==> config.mk <==
export PLATFORM = ihp-sg13g2
export DESIGN_NAME = uart_rx
export DESIGN_NICKNAME = d
export VERILOG_FILES = /design/src/rtl/uart_rx.sv
export SDC_FILE = /design/constraint.sdc
export NUM_CORES = 1
export LEC_CHECK = 0
export ABC_AREA = 1
export BUFFER_PORTS_ARGS = -buffer_cell sg13g2_buf_2
export CORE_ASPECT_RATIO = 0.9
export CORE_MARGIN = 30
export CORE_UTILIZATION = 26
export CTS_CLUSTER_DIAMETER = 120
export DETAILED_ROUTE_END_ITERATION = 8
export SETUP_SLACK_MARGIN = 0.1
export SLEW_MARGIN = 25
export SYNTH_ARGS = -nofsm -noshare
export SYNTH_HDL_FRONTEND = slang
export SYNTH_SLANG_ARGS = --single-unit
==> constraint.sdc <==
create_clock -name clock -period 1.6 [get_ports clock]
set_clock_uncertainty 0.1 [all_clocks]
set_input_delay 0.08 -clock clock [delete_from_list [all_inputs] [get_ports clock]]
set_output_delay 0.08 -clock clock [all_outputs]
set_load 0.01 [all_outputs]
==> src/rtl/uart_rx.sv <==
// uart_rx: 8N1 serial receiver, LSB first, idle-high line, with a one-entry
// output buffer and a valid/ready handshake.
// Optional even-parity bit between bit 7 and stop: define UART_RX_PARITY_EN.
//
// state  | meaning
// IDLE   | line idle, waiting for rx_s low
// START  | confirming start bit at half bit period
// DATA   | sampling 8 data bits, one per bit period
// PARITY | sampling the parity bit (UART_RX_PARITY_EN only)
// STOP   | sampling the stop bit, delivering or flagging
// BRK    | line stuck low after a framing error, waiting for idle
module uart_rx #(
  parameter int CLKS_PER_BIT = 52
) (
  input  logic       clock,
  input  logic       reset,
  input  logic       rx,
  output logic [7:0] data_out,
  output logic       data_valid,
  input  logic       data_ready,
  output logic       frame_err,
  output logic       overrun,
  output logic       parity_err
);

  localparam int CW = $clog2(CLKS_PER_BIT);
  localparam logic [CW-1:0] HALF = CW'((CLKS_PER_BIT - 1) / 2);
  localparam logic [CW-1:0] LAST = CW'(CLKS_PER_BIT - 1);

  typedef enum logic [2:0] {
    IDLE   = 3'd0,
    START  = 3'd1,
    DATA   = 3'd2,
`ifdef UART_RX_PARITY_EN
    PARITY = 3'd3,
`endif
    STOP   = 3'd4,
    BRK    = 3'd5
  } state_t;

  state_t        state_q, state_d;
  logic [1:0]    sync_q, sync_d;
  logic [CW-1:0] cnt_q, cnt_d;
  logic [2:0]    idx_q, idx_d;
  logic [7:0]    shift_q, shift_d;
  logic [7:0]    data_q, data_d;
  logic          valid_q, valid_d;
  logic          ferr_q, ferr_d;
  logic          ovr_q, ovr_d;
`ifdef UART_RX_PARITY_EN
  logic          par_bad_q, par_bad_d;
  logic          perr_q, perr_d;
`endif
  logic          rx_s;

  assign rx_s   = sync_q[1];
  assign sync_d = {sync_q[0], rx};

  // Next-state logic for the frame FSM, output buffer and error pulses.
  always_comb begin
    state_d = state_q;
    cnt_d   = cnt_q;
    idx_d   = idx_q;
    shift_d = shift_q;
    data_d  = data_q;
    valid_d = valid_q;
    ferr_d  = 1'b0;
    ovr_d   = 1'b0;
`ifdef UART_RX_PARITY_EN
    par_bad_d = par_bad_q;
    perr_d    = 1'b0;
`endif
    if (valid_q && data_ready) valid_d = 1'b0;

    case (state_q)
      IDLE: begin
        if (!rx_s) begin
          state_d = START;
          cnt_d   = '0;
        end
      end
      START: begin
        if (cnt_q == HALF) begin
          cnt_d   = '0;
          idx_d   = 3'd0;
          state_d = rx_s ? IDLE : DATA;
        end else begin
          cnt_d = cnt_q + CW'(1);
        end
      end
      DATA: begin
        if (cnt_q == LAST) begin
          cnt_d          = '0;
          shift_d[idx_q] = rx_s;
          idx_d          = idx_q + 3'd1;
          if (idx_q == 3'd7) begin
`ifdef UART_RX_PARITY_EN
            state_d = PARITY;
`else
            state_d = STOP;
`endif
          end
        end else begin
          cnt_d = cnt_q + CW'(1);
        end
      end
`ifdef UART_RX_PARITY_EN
      PARITY: begin
        if (cnt_q == LAST) begin
          cnt_d     = '0;
          par_bad_d = rx_s ^ (^shift_q);
          state_d   = STOP;
        end else begin
          cnt_d = cnt_q + CW'(1);
        end
      end
`endif
      STOP: begin
        if (cnt_q == LAST) begin
          cnt_d = '0;
          if (!rx_s) begin
            ferr_d  = 1'b1;
            state_d = BRK;
`ifdef UART_RX_PARITY_EN
          end else if (par_bad_q) begin
            perr_d  = 1'b1;
            state_d = IDLE;
`endif
          end else begin
            state_d = IDLE;
            // A consumer taking the old byte this cycle frees the buffer.
            if (!valid_q || data_ready) begin
              data_d  = shift_q;
              valid_d = 1'b1;
            end else begin
              ovr_d = 1'b1;
            end
          end
        end else begin
          cnt_d = cnt_q + CW'(1);
        end
      end
      BRK: begin
        if (rx_s) state_d = IDLE;
      end
      default: state_d = IDLE;
    endcase
  end

  // Register all receiver state; reset aborts any frame in progress.
  always_ff @(posedge clock or posedge reset) begin
    if (reset) begin
      state_q   <= IDLE;
      sync_q    <= 2'b11;
      cnt_q     <= '0;
      idx_q     <= 3'd0;
      shift_q   <= 8'h00;
      data_q    <= 8'h00;
      valid_q   <= 1'b0;
      ferr_q    <= 1'b0;
      ovr_q     <= 1'b0;
`ifdef UART_RX_PARITY_EN
      par_bad_q <= 1'b0;
      perr_q    <= 1'b0;
`endif
    end else begin
      state_q   <= state_d;
      sync_q    <= sync_d;
      cnt_q     <= cnt_d;
      idx_q     <= idx_d;
      shift_q   <= shift_d;
      data_q    <= data_d;
      valid_q   <= valid_d;
      ferr_q    <= ferr_d;
      ovr_q     <= ovr_d;
`ifdef UART_RX_PARITY_EN
      par_bad_q <= par_bad_d;
      perr_q    <= perr_d;
`endif
    end
  end

  assign data_out   = data_q;
  assign data_valid = valid_q;
  assign frame_err  = ferr_q;
  assign overrun    = ovr_q;
`ifdef UART_RX_PARITY_EN
  assign parity_err = perr_q;
`else
  assign parity_err = 1'b0;
`endif

endmodule

* After elaboration in Yosys (flattened, before gate mapping) *
Cells that the tools add are included.
W data, S select, Z words.

storage, ports and cells
  register bits after elaboration = 33
  input port bits = 4
  output and inout bits = 12

cells by class
  add/sub/neg operators = 2
  magnitude comparators = 2
  equality and inequality tests = 13
  mux-type cells = 31
  reduce and logical (&&, ||, !) cells = 13

operators with widths
  operator               number
  $mux W3                9
  $mux W6                3
  $pmux W6 S3            1
  $pmux W3 S5            1
  $mux W1                13
  $ne A2 B2 Y1 const B   6
  $eq A3 B3 Y1 const B   3
  $bwmux W8              1
  $add A6 B1 Y6 const B  1
  $eq A6 B5 Y1 const B   1
  $eq A6 B6 Y1 const B   1
  $pmux W3 S2            1
  $reduce_and A6 Y1      1
  $lt A3 B4 Y1 const B   1
  $reduce_and A2 Y1      2
  $reduce_and A4 Y1      1
  $add A3 B1 Y3 const B  1
  $demux W1 S3           1
  $eq A3 B1 Y1 const B   1
  $eq A3 B2 Y1 const B   1
  $ge A3 B1 Y1 const B   1
  $logic_not A3 Y1       1
  $reduce_and A3 Y1      1
  $reduce_bool A3 Y1     1
  6 further kinds        7

* Depth between registers and ports, before layout *
Gate-level depths: netlist of run 1.

  word-level depth = 6
  mapped depth = 9
  mapped depth without buffers = 9

* Worst setup path after synthesis of run 1 *
OpenSTA, ideal clock, no wires.

  kind = register -> register
  start = reg cnt_q[1]
  end = reg data_q[0], in the netlist data_out[0]
  library setup time = 0.118 ns
  arrival = 0.799 ns
  required time = 1.382 ns
  slack = 0.583 ns
  cell stages (with the launch flop) = 8
  buffers on the path = 1
  period minus slack after synthesis = 1.017 ns
  cells stage by stage = dfrbpq_1 > nand2_2 > nor2_2 > nand2b_2 > nor3_2 > buf_8 > nand3_1 > nand2_1

on the way
  longest elaborated chain between the ends = 2

RTL lines
  element                      RTL line  source
  start, declared              43        logic [CW-1:0] cnt_q, cnt_d;
  start signal, assigned       169       cnt_q <= cnt_d;
  $eq A6 B6 Y1                 119       if (cnt_q == LAST) begin
  $reduce_and A4 Y1 (no line)  --
  end signal, assigned         172       data_q <= data_d;
  end, declared                46        logic [7:0] data_q, data_d;

No other way between the ends.
A chain may end at the register's enable or synchronous reset.

* Worst setup path after layout of run 1 *
  start = reg state_q[2]
  end = reg cnt_q[1]

on the way
  longest elaborated chain between the ends = 4

RTL lines
  element                                       RTL line  source
  start, declared                               41        state_t state_q, state_d;
  start signal, assigned                        167       state_q <= state_d;
  $eq A3 B3 Y1 or $eq A3 B2 Y1 (tied branches)  75        case (state_q)
  $reduce_or A2 Y1 (no line)                    --
  $reduce_bool A3 Y1 (no line)                  --
  $reduce_and A2 Y1 (no line)                   --

Parallel ways exist; a longest one is shown, timed or not.

==> qor.tcl, run 1 <==
set qor(reg2reg_depth) 7
set qor(fmax_mhz) 803
set qor(drtIter0Drc) 55
set qor(clock_sinks) 33
set qor(layout_min_cycle_time_ns) 1.25
set qor(final_standard_cell_area_without_fillers_sq_um) 3470
set qor(synth.net_count) 221
set qor(reg2reg_to) {cnt_q[1]}
set qor(detailed_place_hpwl_um) 3720
set qor(worstSetupEndpointType) {flip-flop}
set qor(row_count) 27
set qor(finalSetupViolations) 0
set qor(yosysMostFrequentCell) {sg13g2_nand2_1}
set qor(drive_gt1_share_pct) 16.7
set qor(power_per_cell_area_nw_per_um2) 616
set qor(num_tap_cells) 0
set qor(ctsLongestPathBuffers) 2
set qor(vias_per_cell) 5.49
set qor(grt_pass1_wl_um) 8020
set qor(status) {complete, no violations}
set qor(layout_worst_path_cycle_share_pct) 77.8
set qor(mappedNetlistArea_sq_um) 3150
set qor(tritoncts) {built}
set qor(floorplan.core_area_sq_um) 11800
set qor(drv.max_cap_violation_count) 0
set qor(synth_commonest_cells) {sg13g2_nand2_1 (73), sg13g2_dfrbpq_1 (33), sg13g2_nand3_1 (25), sg13g2_nor2_1 (24), sg13g2_inv_1 (14)}
set qor(grt_overflow) 0
set qor(netlist_top_cells_area) {sg13g2_dfrbpq_1 (51%), sg13g2_nand2_1 (17%), sg13g2_nand3_1 (7.2%)}
set qor(timing_max_transition_violations_final) 0
set qor(dieWidth_um) 176
set qor(place.gp.congestion) 0.493
set qor(tns_ns) 0
set qor(grt_setup_unrepaired) {false}
set qor(largest_fanout_on_the_critical_path) 7
set qor(insertion_delay_ns) 0.22
set qor(stdcell_count) 252
set qor(dieArea_sq_um) 28900
set qor(pwr-share-seq_pct) 59.5
set qor(grt_max_degree) 9
set qor(max-vdd-ir-drop_mv) 5.87
set qor(avgSynthCellArea_sq_um) 14.5
set qor(die_h_um) 164
set qor(synthesis.yosys.warnings) 1
set qor(start_util_pct) 26.7
set qor(post-synth-top-area-fraction_pct) 51.4
set qor(power.share.switching_pct) 26.3
set qor(htree_levels) 3
set qor(route.detailed.wl_per_inst_um) 18.9
set qor(vias) 1383
set qor(numPlacedInstances) 235
set qor(place.port_buffers) 14
set qor(remaining_design_rule_violation_count) 0
set qor(dominantRegCellSynth) {sg13g2_dfrbpq_1}
set qor(tritoncts.num_buffers) 9
set qor(netSwitchingPower_mw) 0.563
set qor(wl_final_um) 4760
set qor(critical_path.startpoint_type) {flip-flop}
set qor(cell_int_power_mw) 1.58
set qor(hp-class) {input pin to flip-flop}
set qor(post-synth-top-area-cell) {sg13g2_dfrbpq_1}
set qor(hold_violations) 0
set qor(synth_seq_cells) 33
set qor(cp_data_required_time_ns) 1.60
set qor(worst_setup_path_startpoint) {state_q[2]}
set qor(power.leakage_nw) 527
set qor(layout-area-overhead-vs-synth_pct) 10.4
set qor(globalRouteTotalUtil_pct) 2.45
set qor(synth-seq-area-share_pct) 51.4
set qor(fraction_of_power_consumed_by_the_clock_network_pct) 19.3
set qor(dr.pass1.iters) 4
set qor(setup.worst_path.end) {cnt_q[1]}
set qor(postCtsSetupRepairBufs) 0
set qor(yosys.cell_types.count) 24
set qor(synthCells) 217
set qor(grt_antenna_before_repair) 0
set qor(comb_power_share_pct) 21.2
set qor(total_power_mw) 2.14
set qor(clockRootBuffer) {sg13g2_buf_4}
set qor(timing.max_slew.rel_slack_pct) 91.4
set qor(post_dp_cell_area_sq_um) 3290
set qor(num_io_pins) 16
set qor(final_antenna_net_count) 0
set qor(worst_hold_margin_ns) 0.0256
set qor(drv_fanout) 0
set qor(slew_of_the_pin_with_the_lowest_slew_margin_ns) 0.215
set qor(diodes) 0
set qor(path_clk_slew_ns) 0.04
set qor(cp_data_arrival_time_ns) 1.25
set qor(class_of_the_most_critical_setup_path) {flip-flop to flip-flop}
set qor(reg2reg_from) {state_q[2]}
set qor(grt_pass1_vias) 1435
set qor(finalNetCount) 251
set qor(worst-r2r-setup-slack_ns) 0.35
cell families (layout without fill, tap and decap cells):
group	count (synthesis)	in the layout	share of synthesized area, %
buffers and inverters	21	56	4.55
other	1	1	0.231
AO/OA/AOI/OAI	10	10	3.05
flip-flops	33	33	51.4
XOR/XNOR	5	5	2.31
AND/OR/NAND/NOR	147	147	38.5
state kept, by name, summed over array words and instances (netlist names):
signal,flops
cnt_q,6
data_out,8
shift_q,8
data_valid,1
sync_q,2
state_q,3
frame_err,1
idx_q,3
overrun,1
power by group through the flow:
stage / Combinational [mW] / Clock (mW) / Sequential, mW
after CTS: 0.456 / 0.426 / 1.27
after global routing: 0.519 / 0.464 / 1.28
after detailed placement: 0.452 / 0 / 1.29
after floorplan: 0.354 / 0 / 1.27
after global placement: 0.440 / 0 / 1.28
final: 0.454 / 0.413 / 1.27
repair_timing:
action,in CTS,in global routing
hold buffers,1,0
gates resized for setup,0,0
hold endpoints to repair,1,0
metrics by stage:
| stage | worst slack, ns | utilization, % |
|---|---|---|
| CTS | 0.355 | 29.4 |
| finish | 0.355 | 29.4 |
| global route | 0.226 | 29.4 |
| detailed placement | 0.370 | 27.9 |
| floorplan | 0.583 | - |
| global placement | 0.412 | 27.9 |
critical path, cell delays in order (launching register included):
cell	delay [ns]
sg13g2_dfrbpq_1	0.27
sg13g2_inv_1	0.08
sg13g2_nor3_1	0.14
sg13g2_nor2_1	0.12
sg13g2_a21oi_2	0.16
sg13g2_inv_1	0.14
sg13g2_nand2_1	0.06
sg13g2_nand2_1	0.05
worst min path at each step:
stage / start / end / slack [ns] / cells past startpoint
after floorplan: rx / sync_q[0] / 0.03 / 1
after global placement: sync_q[0] / sync_q[1] / 0.09 / 0
after detailed placement: sync_q[0] / sync_q[1] / 0.09 / 0
after CTS: data_ready / data_valid / 0.02 / 3
after global routing: data_ready / data_valid / 0.02 / 3
final: data_ready / data_valid / 0.03 / 3
layer usage:
metal   up-vias  routed length (um)  GRT usage, %
Metal2      590                2370          5.39
Metal4        0                  60             0
Metal5        -                   0             0
Metal3       11                2340          4.48
Metal1      782                   -             -
layout by cell type (no fill, tap or decap), drive strengths merged, types with 3 or more instances in the layout:
cell and instances:
a21oi 7, buf 30, dfrbpq 33, inv 25, nand2 78, nand2b 3
nand3 25, nor2 26, nor2b 6, nor3 7, o21ai 3, xnor2 4
layout make-up:
class                   instances  area [sq um]
fillers                       824          8330
flip-flops and latches         33          1620
multi-input cells             162          1380
repair buffers                 22           196
clock buffers                   9           131
inverters                      18           105
clock inverters                 7          38.1
tie cells                       1          7.26
Note: power is estimated with default switching activity, not from simulation.
==> run 2, diff against run 1 <==
==> constraint.sdc (replaced) <==
create_clock -name clock -period 1 [get_ports clock]
set_clock_uncertainty 0.1 [all_clocks]
set_input_delay 0.05 -clock clock [delete_from_list [all_inputs] [get_ports clock]]
set_output_delay 0.05 -clock clock [all_outputs]
set_load 0.01 [all_outputs]
==> run 2 against run 1 <==
  * The run now ends with hold timing, setup timing unresolved
  * Combinational power grew to 2.8 times the previous value
  * Die area did not move
  * Worst hold slack lost 0.066 ns
  * Highest routed layer unchanged
==> qor.tcl, run 2 (same netlist as run 1, synthesis figures left out) <==
set qor(largest_fanout_on_the_critical_path) 6
set qor(row_count) 27
set qor(worst_hold_margin_ns) -0.0405
set qor(start_util_pct) 26.7
set qor(grt_max_degree) 9
set qor(dr_wl_metal4_um) 49
set qor(min_delay_worst_endpoint) {overrun}
set qor(grt_antenna_before_repair) 0
set qor(vias) 1594
set qor(globalRouteTotalUtil_pct) 2.84
set qor(path_clk_slew_ns) 0.04
set qor(insertion_delay_ns) 0.23
set qor(final_antenna_net_count) 0
set qor(worst_hold_startpoint) {data_ready}
set qor(clockRootBuffer) {sg13g2_buf_4}
set qor(reg2reg_depth) 8
set qor(place.gp.congestion) 0.492
set qor(max-vdd-ir-drop_mv) 9.73
set qor(finalNetCount) 311
set qor(crit_path_max_incr_delay_ns) 0.20
set qor(htree_levels) 3
set qor(tritoncts.num_buffers) 9
set qor(worst-r2r-setup-slack_ns) -0.08
set qor(grt_overflow) 0
set qor(hold_violations) 2
set qor(reg2reg_to) {shift_q[0]}
set qor(critical-path-slowest-cell) {sg13g2_dfrbpq_2}
set qor(layout_worst_path_cycle_share_pct) 108
set qor(timing.max_slew.rel_slack_pct) 90.1
set qor(stdcell_count) 312
set qor(ctsLongestPathBuffers) 2
set qor(final_common_cell) {sg13g2_nand2_1}
set qor(timing_max_transition_violations_final) 0
set qor(dieWidth_um) 176
set qor(dr.pass1.iters) 4
set qor(final_standard_cell_area_without_fillers_sq_um) 4170
set qor(drt-metal2-wl_um) 3050
set qor(worst-path-buf-inv) 1
set qor(final_cell_mix) {sg13g2_nand2_1 (52), sg13g2_buf_1 (46), sg13g2_buf_2 (32)}
set qor(num_tap_cells) 0
set qor(final_critical_path_setup_slack_ns) -0.0843
set qor(dieArea_sq_um) 28900
set qor(layout-area-overhead-vs-synth_pct) 32.6
set qor(remaining_design_rule_violation_count) 0
set qor(class_of_the_most_critical_setup_path) {flip-flop to flip-flop}
set qor(power.leakage_nw) 493
set qor(hold_bufs_at_cts) 2
set qor(violated_checks) {hold timing, setup timing}
set qor(detailed_place_hpwl_um) 4260
set qor(slew_of_the_pin_with_the_lowest_slew_margin_ns) 0.248
set qor(grt_setup_unrepaired) {true}
set qor(diodes) 0
set qor(route.detailed.wl_per_inst_um) 18.9
set qor(grt_pass1_wl_um) 9320
set qor(tritoncts) {built}
set qor(critical_path.startpoint_type) {flip-flop}
set qor(crit_path_cell_trace) {nand2_2 -> nor2_2 -> nand2b_2 -> buf_1 -> nor3_2 -> nand2_1 -> nand2_1 -> nand2_1}
set qor(cp_data_required_time_ns) 1.01
set qor(fmax_mhz) 922
set qor(crit_family) {simple AND/OR/NAND/NOR gates}
set qor(numPlacedInstances) 278
set qor(die_h_um) 164
set qor(post_dp_cell_area_sq_um) 3660
set qor(worstSetupEndpointType) {flip-flop}
set qor(crit_top_cell) {sg13g2_nand2_1}
set qor(wl_metal3_um) 2800
set qor(wl_final_um) 5890
set qor(place.port_buffers) 14
set qor(clock_sinks) 33
set qor(drv_fanout) 0
set qor(worst_hold_path.num_cells) 3
set qor(floorplan.core_area_sq_um) 11800
set qor(drv.max_cap_violation_count) 0
set qor(placement.setup.worst_slack_ns) -0.0837
set qor(drtIter0Drc) 38
set qor(layout_min_cycle_time_ns) 1.08
set qor(drive_gt1_share_pct) 37.2
set qor(finalSetupViolations) 29
set qor(vias_per_cell) 5.11
set qor(grt_pass1_vias) 1688
set qor(cp_data_arrival_time_ns) 1.09
set qor(status) {complete, but fails checks}
set qor(power_per_cell_area_nw_per_um2) 950
set qor(reg2reg_from) {cnt_q[0]}
set qor(num_io_pins) 16
set qor(hp-class) {input pin to flip-flop}
set qor(final_util_pct) 35.3
[run 2: changes by cell type in the layout (fill, tap and decap cells not counted), sizes merged]
cell / change
dlygate4sd3: +1
buf: +59
[run 2: area by class of cell]
| cell class | count | area, sq um |
|---|---|---|
| inverters | 18 | 120 |
| clock inverters | 7 | 38.1 |
| tie cells | 1 | 7.26 |
| repair buffers | 82 | 695 |
| multi-input cells | 162 | 1550 |
| clock buffers | 9 | 131 |
| fillers | 789 | 7630 |
| flip-flops and latches | 33 | 1630 |
[run 2: worst max-delay path by stage]
stage / cells after the start / from / to
2_1_floorplan: 7 / cnt_q[0] / data_out[0]
3_3_place_gp: 8 / cnt_q[0] / state_q[1]
3_5_place_dp: 8 / state_q[0] / cnt_q[2]
4_1_cts: 8 / cnt_q[0] / shift_q[0]
5_1_grt: 8 / cnt_q[0] / shift_q[0]
6_report: 8 / cnt_q[0] / shift_q[0]
[run 2: power breakdown]
part | internal [mW] | switching (mW) | total, mW
logic | 0.527 | 0.732 | 1.26
registers | 1.96 | 0.0714 | 2.03
clock network | 0.350 | 0.329 | 0.679
total | 2.83 | 1.13 | 3.96
[run 2: metal layers]
metal	track usage (%)	share of wire [%]
Metal2	6.46	52
Metal3	5.04	47
Metal4	0	0.83
Metal5	0	0
[run 2: stage by stage]
step | TNS (ns) | power (mW)
2_1_floorplan | -0.0417 | 2.66
3_3_place_gp | -0.919 | 3.00
3_5_place_dp | -1.52 | 3.01
4_1_cts | -1.38 | 3.88
5_1_grt | -3.98 | 4.17
6_report | -1.74 | 3.96
[run 2: tightest hold or removal path: cells and delay by family]
kind / cells / cell delay [ns]
buf+inv: 1 / 0.05
simple gates: 2 / 0.16
[run 2: timing repair]
| item | 4_1_cts | 5_1_grt |
|---|---|---|
| pin swaps | 15 | 17 |
| setup buffers | 12 | 4 |
| hold endpoints to repair | 5 | 2 |
| setup endpoints to repair | 30 | 31 |
| cloned | 0 | 0 |
| resized for setup | 32 | 19 |
==> run 3, diff against run 2 <==
--- a/config.mk
+++ b/config.mk
@@ -7,11 +7,14 @@
 export LEC_CHECK = 0
 export ABC_AREA = 1
 export BUFFER_PORTS_ARGS = -buffer_cell sg13g2_buf_2
+export CELL_PAD_IN_SITES_DETAIL_PLACEMENT = 0
+export CELL_PAD_IN_SITES_GLOBAL_PLACEMENT = 1
 export CORE_ASPECT_RATIO = 0.9
 export CORE_MARGIN = 30
 export CORE_UTILIZATION = 26
 export CTS_CLUSTER_DIAMETER = 120
 export DETAILED_ROUTE_END_ITERATION = 8
+export PLACE_DENSITY_LB_ADDON = 0.1
 export SETUP_SLACK_MARGIN = 0.1
 export SLEW_MARGIN = 25
 export SYNTH_ARGS = -nofsm -noshare
==> run 3 against run 2 <==
  * The run ends with setup timing unresolved
  * Global-route usage grew 0.48 points
  * Maximum frequency decreased by 2.0%
  * Total power grew 4.6%
  * Non-clock buffer count grew 15
  * Critical path depth is the same
  * Sequential power hardly changed
  * Combinational power grew 13%
  * Clock power grew 3.4%
  * Routed wire length grew 12%
  * Critical path type unchanged
  * Critical endpoint is now cnt_q[2]
  * Largest cell class unchanged
  * Highest routed layer unchanged
==> qor.tcl, run 3 (same netlist as run 1, synthesis figures left out) <==
set qor(status) {complete, but fails checks}
set qor(power.leakage_nw) 479
set qor(multi_input_comb_area_sq_um) 1530
set qor(tritoncts) {built}
set qor(crit_path_cell_trace) {buf_8 -> nor2_2 -> inv_2 -> buf_1 -> a21oi_2 -> buf_2 -> nand3_1 -> nand2_1}
set qor(diodes) 0
set qor(dieArea_sq_um) 28900
set qor(layout-area-overhead-vs-synth_pct) 38.3
set qor(hold_violations) 0
set qor(layout_worst_path_cycle_share_pct) 111
set qor(floorplan.core_area_sq_um) 11800
set qor(max-vdd-ir-drop_mv) 10.4
set qor(worst_hold_margin_ns) 0.101
set qor(place.port_buffers) 14
set qor(placement.setup.worst_slack_ns) -0.141
set qor(num_tap_cells) 0
set qor(cp_data_required_time_ns) 1.01
set qor(layout.filler_cells) 807
set qor(route.detailed.wl_per_inst_um) 20.2
set qor(final_standard_cell_area_without_fillers_sq_um) 4350
set qor(ctsLongestPathBuffers) 2
set qor(grt_max_degree) 9
set qor(grt_pass1_wl_um) 10600
set qor(timing_max_transition_violations_final) 0
set qor(htree_levels) 3
set qor(sequential_cell_area_sq_um) 1630
set qor(num_io_pins) 16
set qor(power_per_cell_area_nw_per_um2) 952
set qor(grt_setup_unrepaired) {true}
set qor(finalSetupViolations) 28
set qor(drive_gt1_share_pct) 34.9
set qor(numPlacedInstances) 282
set qor(tns_ns) -2.00
set qor(final_critical_path_setup_slack_ns) -0.106
set qor(finalNetCount) 326
set qor(layout_min_cycle_time_ns) 1.11
set qor(violated_checks) {setup timing}
set qor(drv.max_cap_violation_count) 0
set qor(worst_hold_path.num_cells) 0
set qor(timing.max_slew.rel_slack_pct) 91.7
set qor(reg2reg_depth) 8
set qor(drtIter0Drc) 52
set qor(grt_antenna_before_repair) 0
set qor(clock_sinks) 33
set qor(drt-metal2-wl_um) 3330
set qor(detailed_place_hpwl_um) 4920
set qor(largest_fanout_on_the_critical_path) 5
set qor(insertion_delay_ns) 0.23
set qor(final_common_cell) {sg13g2_buf_1}
set qor(start_util_pct) 26.7
set qor(critical-path-slowest-cell) {sg13g2_dfrbpq_2}
set qor(cp_data_arrival_time_ns) 1.12
set qor(grt_overflow) 0
set qor(vias_per_cell) 5.03
set qor(drv_fanout) 0
set qor(critical_path.startpoint_type) {flip-flop}
set qor(crit_path_max_incr_delay_ns) 0.21
set qor(place.gp.congestion) 0.485
set qor(final_cell_mix) {sg13g2_buf_1 (59), sg13g2_nand2_1 (56), sg13g2_nand3_1 (25), sg13g2_buf_2 (25), sg13g2_dfrbpq_1 (24)}
set qor(globalRouteTotalUtil_pct) 3.32
set qor(vias) 1644
set qor(die_h_um) 164
set qor(class_of_the_most_critical_setup_path) {flip-flop to flip-flop}
set qor(wl_metal3_um) 3260
set qor(dr.pass1.iters) 4
set qor(row_count) 27
set qor(grt_pass1_vias) 1825
set qor(dieWidth_um) 176
set qor(wl_final_um) 6600
set qor(path_clk_slew_ns) 0.04
set qor(fmax_mhz) 904
set qor(stdcell_count) 327
set qor(highest_layer) {Metal4}
set qor(remaining_design_rule_violation_count) 0
set qor(clockRootBuffer) {sg13g2_buf_4}
set qor(dr_wl_metal4_um) 10
set qor(tritoncts.num_buffers) 9
set qor(hp-class) {flip-flop to flip-flop}
set qor(slew_of_the_pin_with_the_lowest_slew_margin_ns) 0.209
set qor(post_dp_cell_area_sq_um) 3720
set qor(final_antenna_net_count) 0
set qor(worstSetupEndpointType) {flip-flop}
## run 3: cell count changes in the layout (fill, tap and decap cells not counted), sizes merged
| cell | previous run | this run |
|---|---|---|
| buf | 89 | 104 |
## run 3: critical path: cells and delay by family, from the launching register on
kind | cells | cell delay (ns)
AO/OA/AOI/OAI | 1 | 0.14
flip-flops | 1 | 0.21
AND/OR/NAND/NOR | 3 | 0.19
buffers and inverters | 4 | 0.35
## run 3: final timing paths
check                                 from          to  slack, ns
max in group asynchronous            reset  shift_q[6]       0.22
worst max-delay path            state_q[1]    cnt_q[2]      -0.11
worst min register to register   sync_q[0]   sync_q[1]       0.10
min in group asynchronous            reset  shift_q[3]       0.37
worst min-delay path             sync_q[0]   sync_q[1]       0.10
worst max register to register  state_q[1]    cnt_q[2]      -0.11
## run 3: where the power goes
part / internal, mW / switching [mW]
Combinational: 0.635 / 0.781
Sequential: 1.95 / 0.0732
Clock: 0.351 / 0.351
## run 3: timing repair
action / CTS / global route
endpoints found under the hold margin: 1 / 1
hold buffers: 1 / 1
setup buffers: 19 / 8
endpoints found under the setup margin: 31 / 31
resized for setup: 29 / 22
pin swaps: 16 / 14
## run 3: final cells by class
cell class                      instances  area share, %
Timing Repair Buffer                   97           20.5
Tie cell                                1          0.167
Clock inverter                          7          0.875
Sequential cell                        33           37.5
Inverter                               18           2.71
Clock buffer                            9           3.00
Multi-Input combinational cell        162           35.3
## run 3: per-layer routing
layer   track usage, %  up-vias
Metal1               -      931
Metal2            7.40      711
Metal3            6.02        2
Metal4               0        0
Metal5               0        -
## run 3: stage by stage
step,utilization (%),power [mW]
after floorplan,-,2.66
after global placement,31.5,3.08
after detailed placement,31.5,3.06
after CTS,35.5,4.01
after global routing,36.9,4.39
final,36.9,4.15
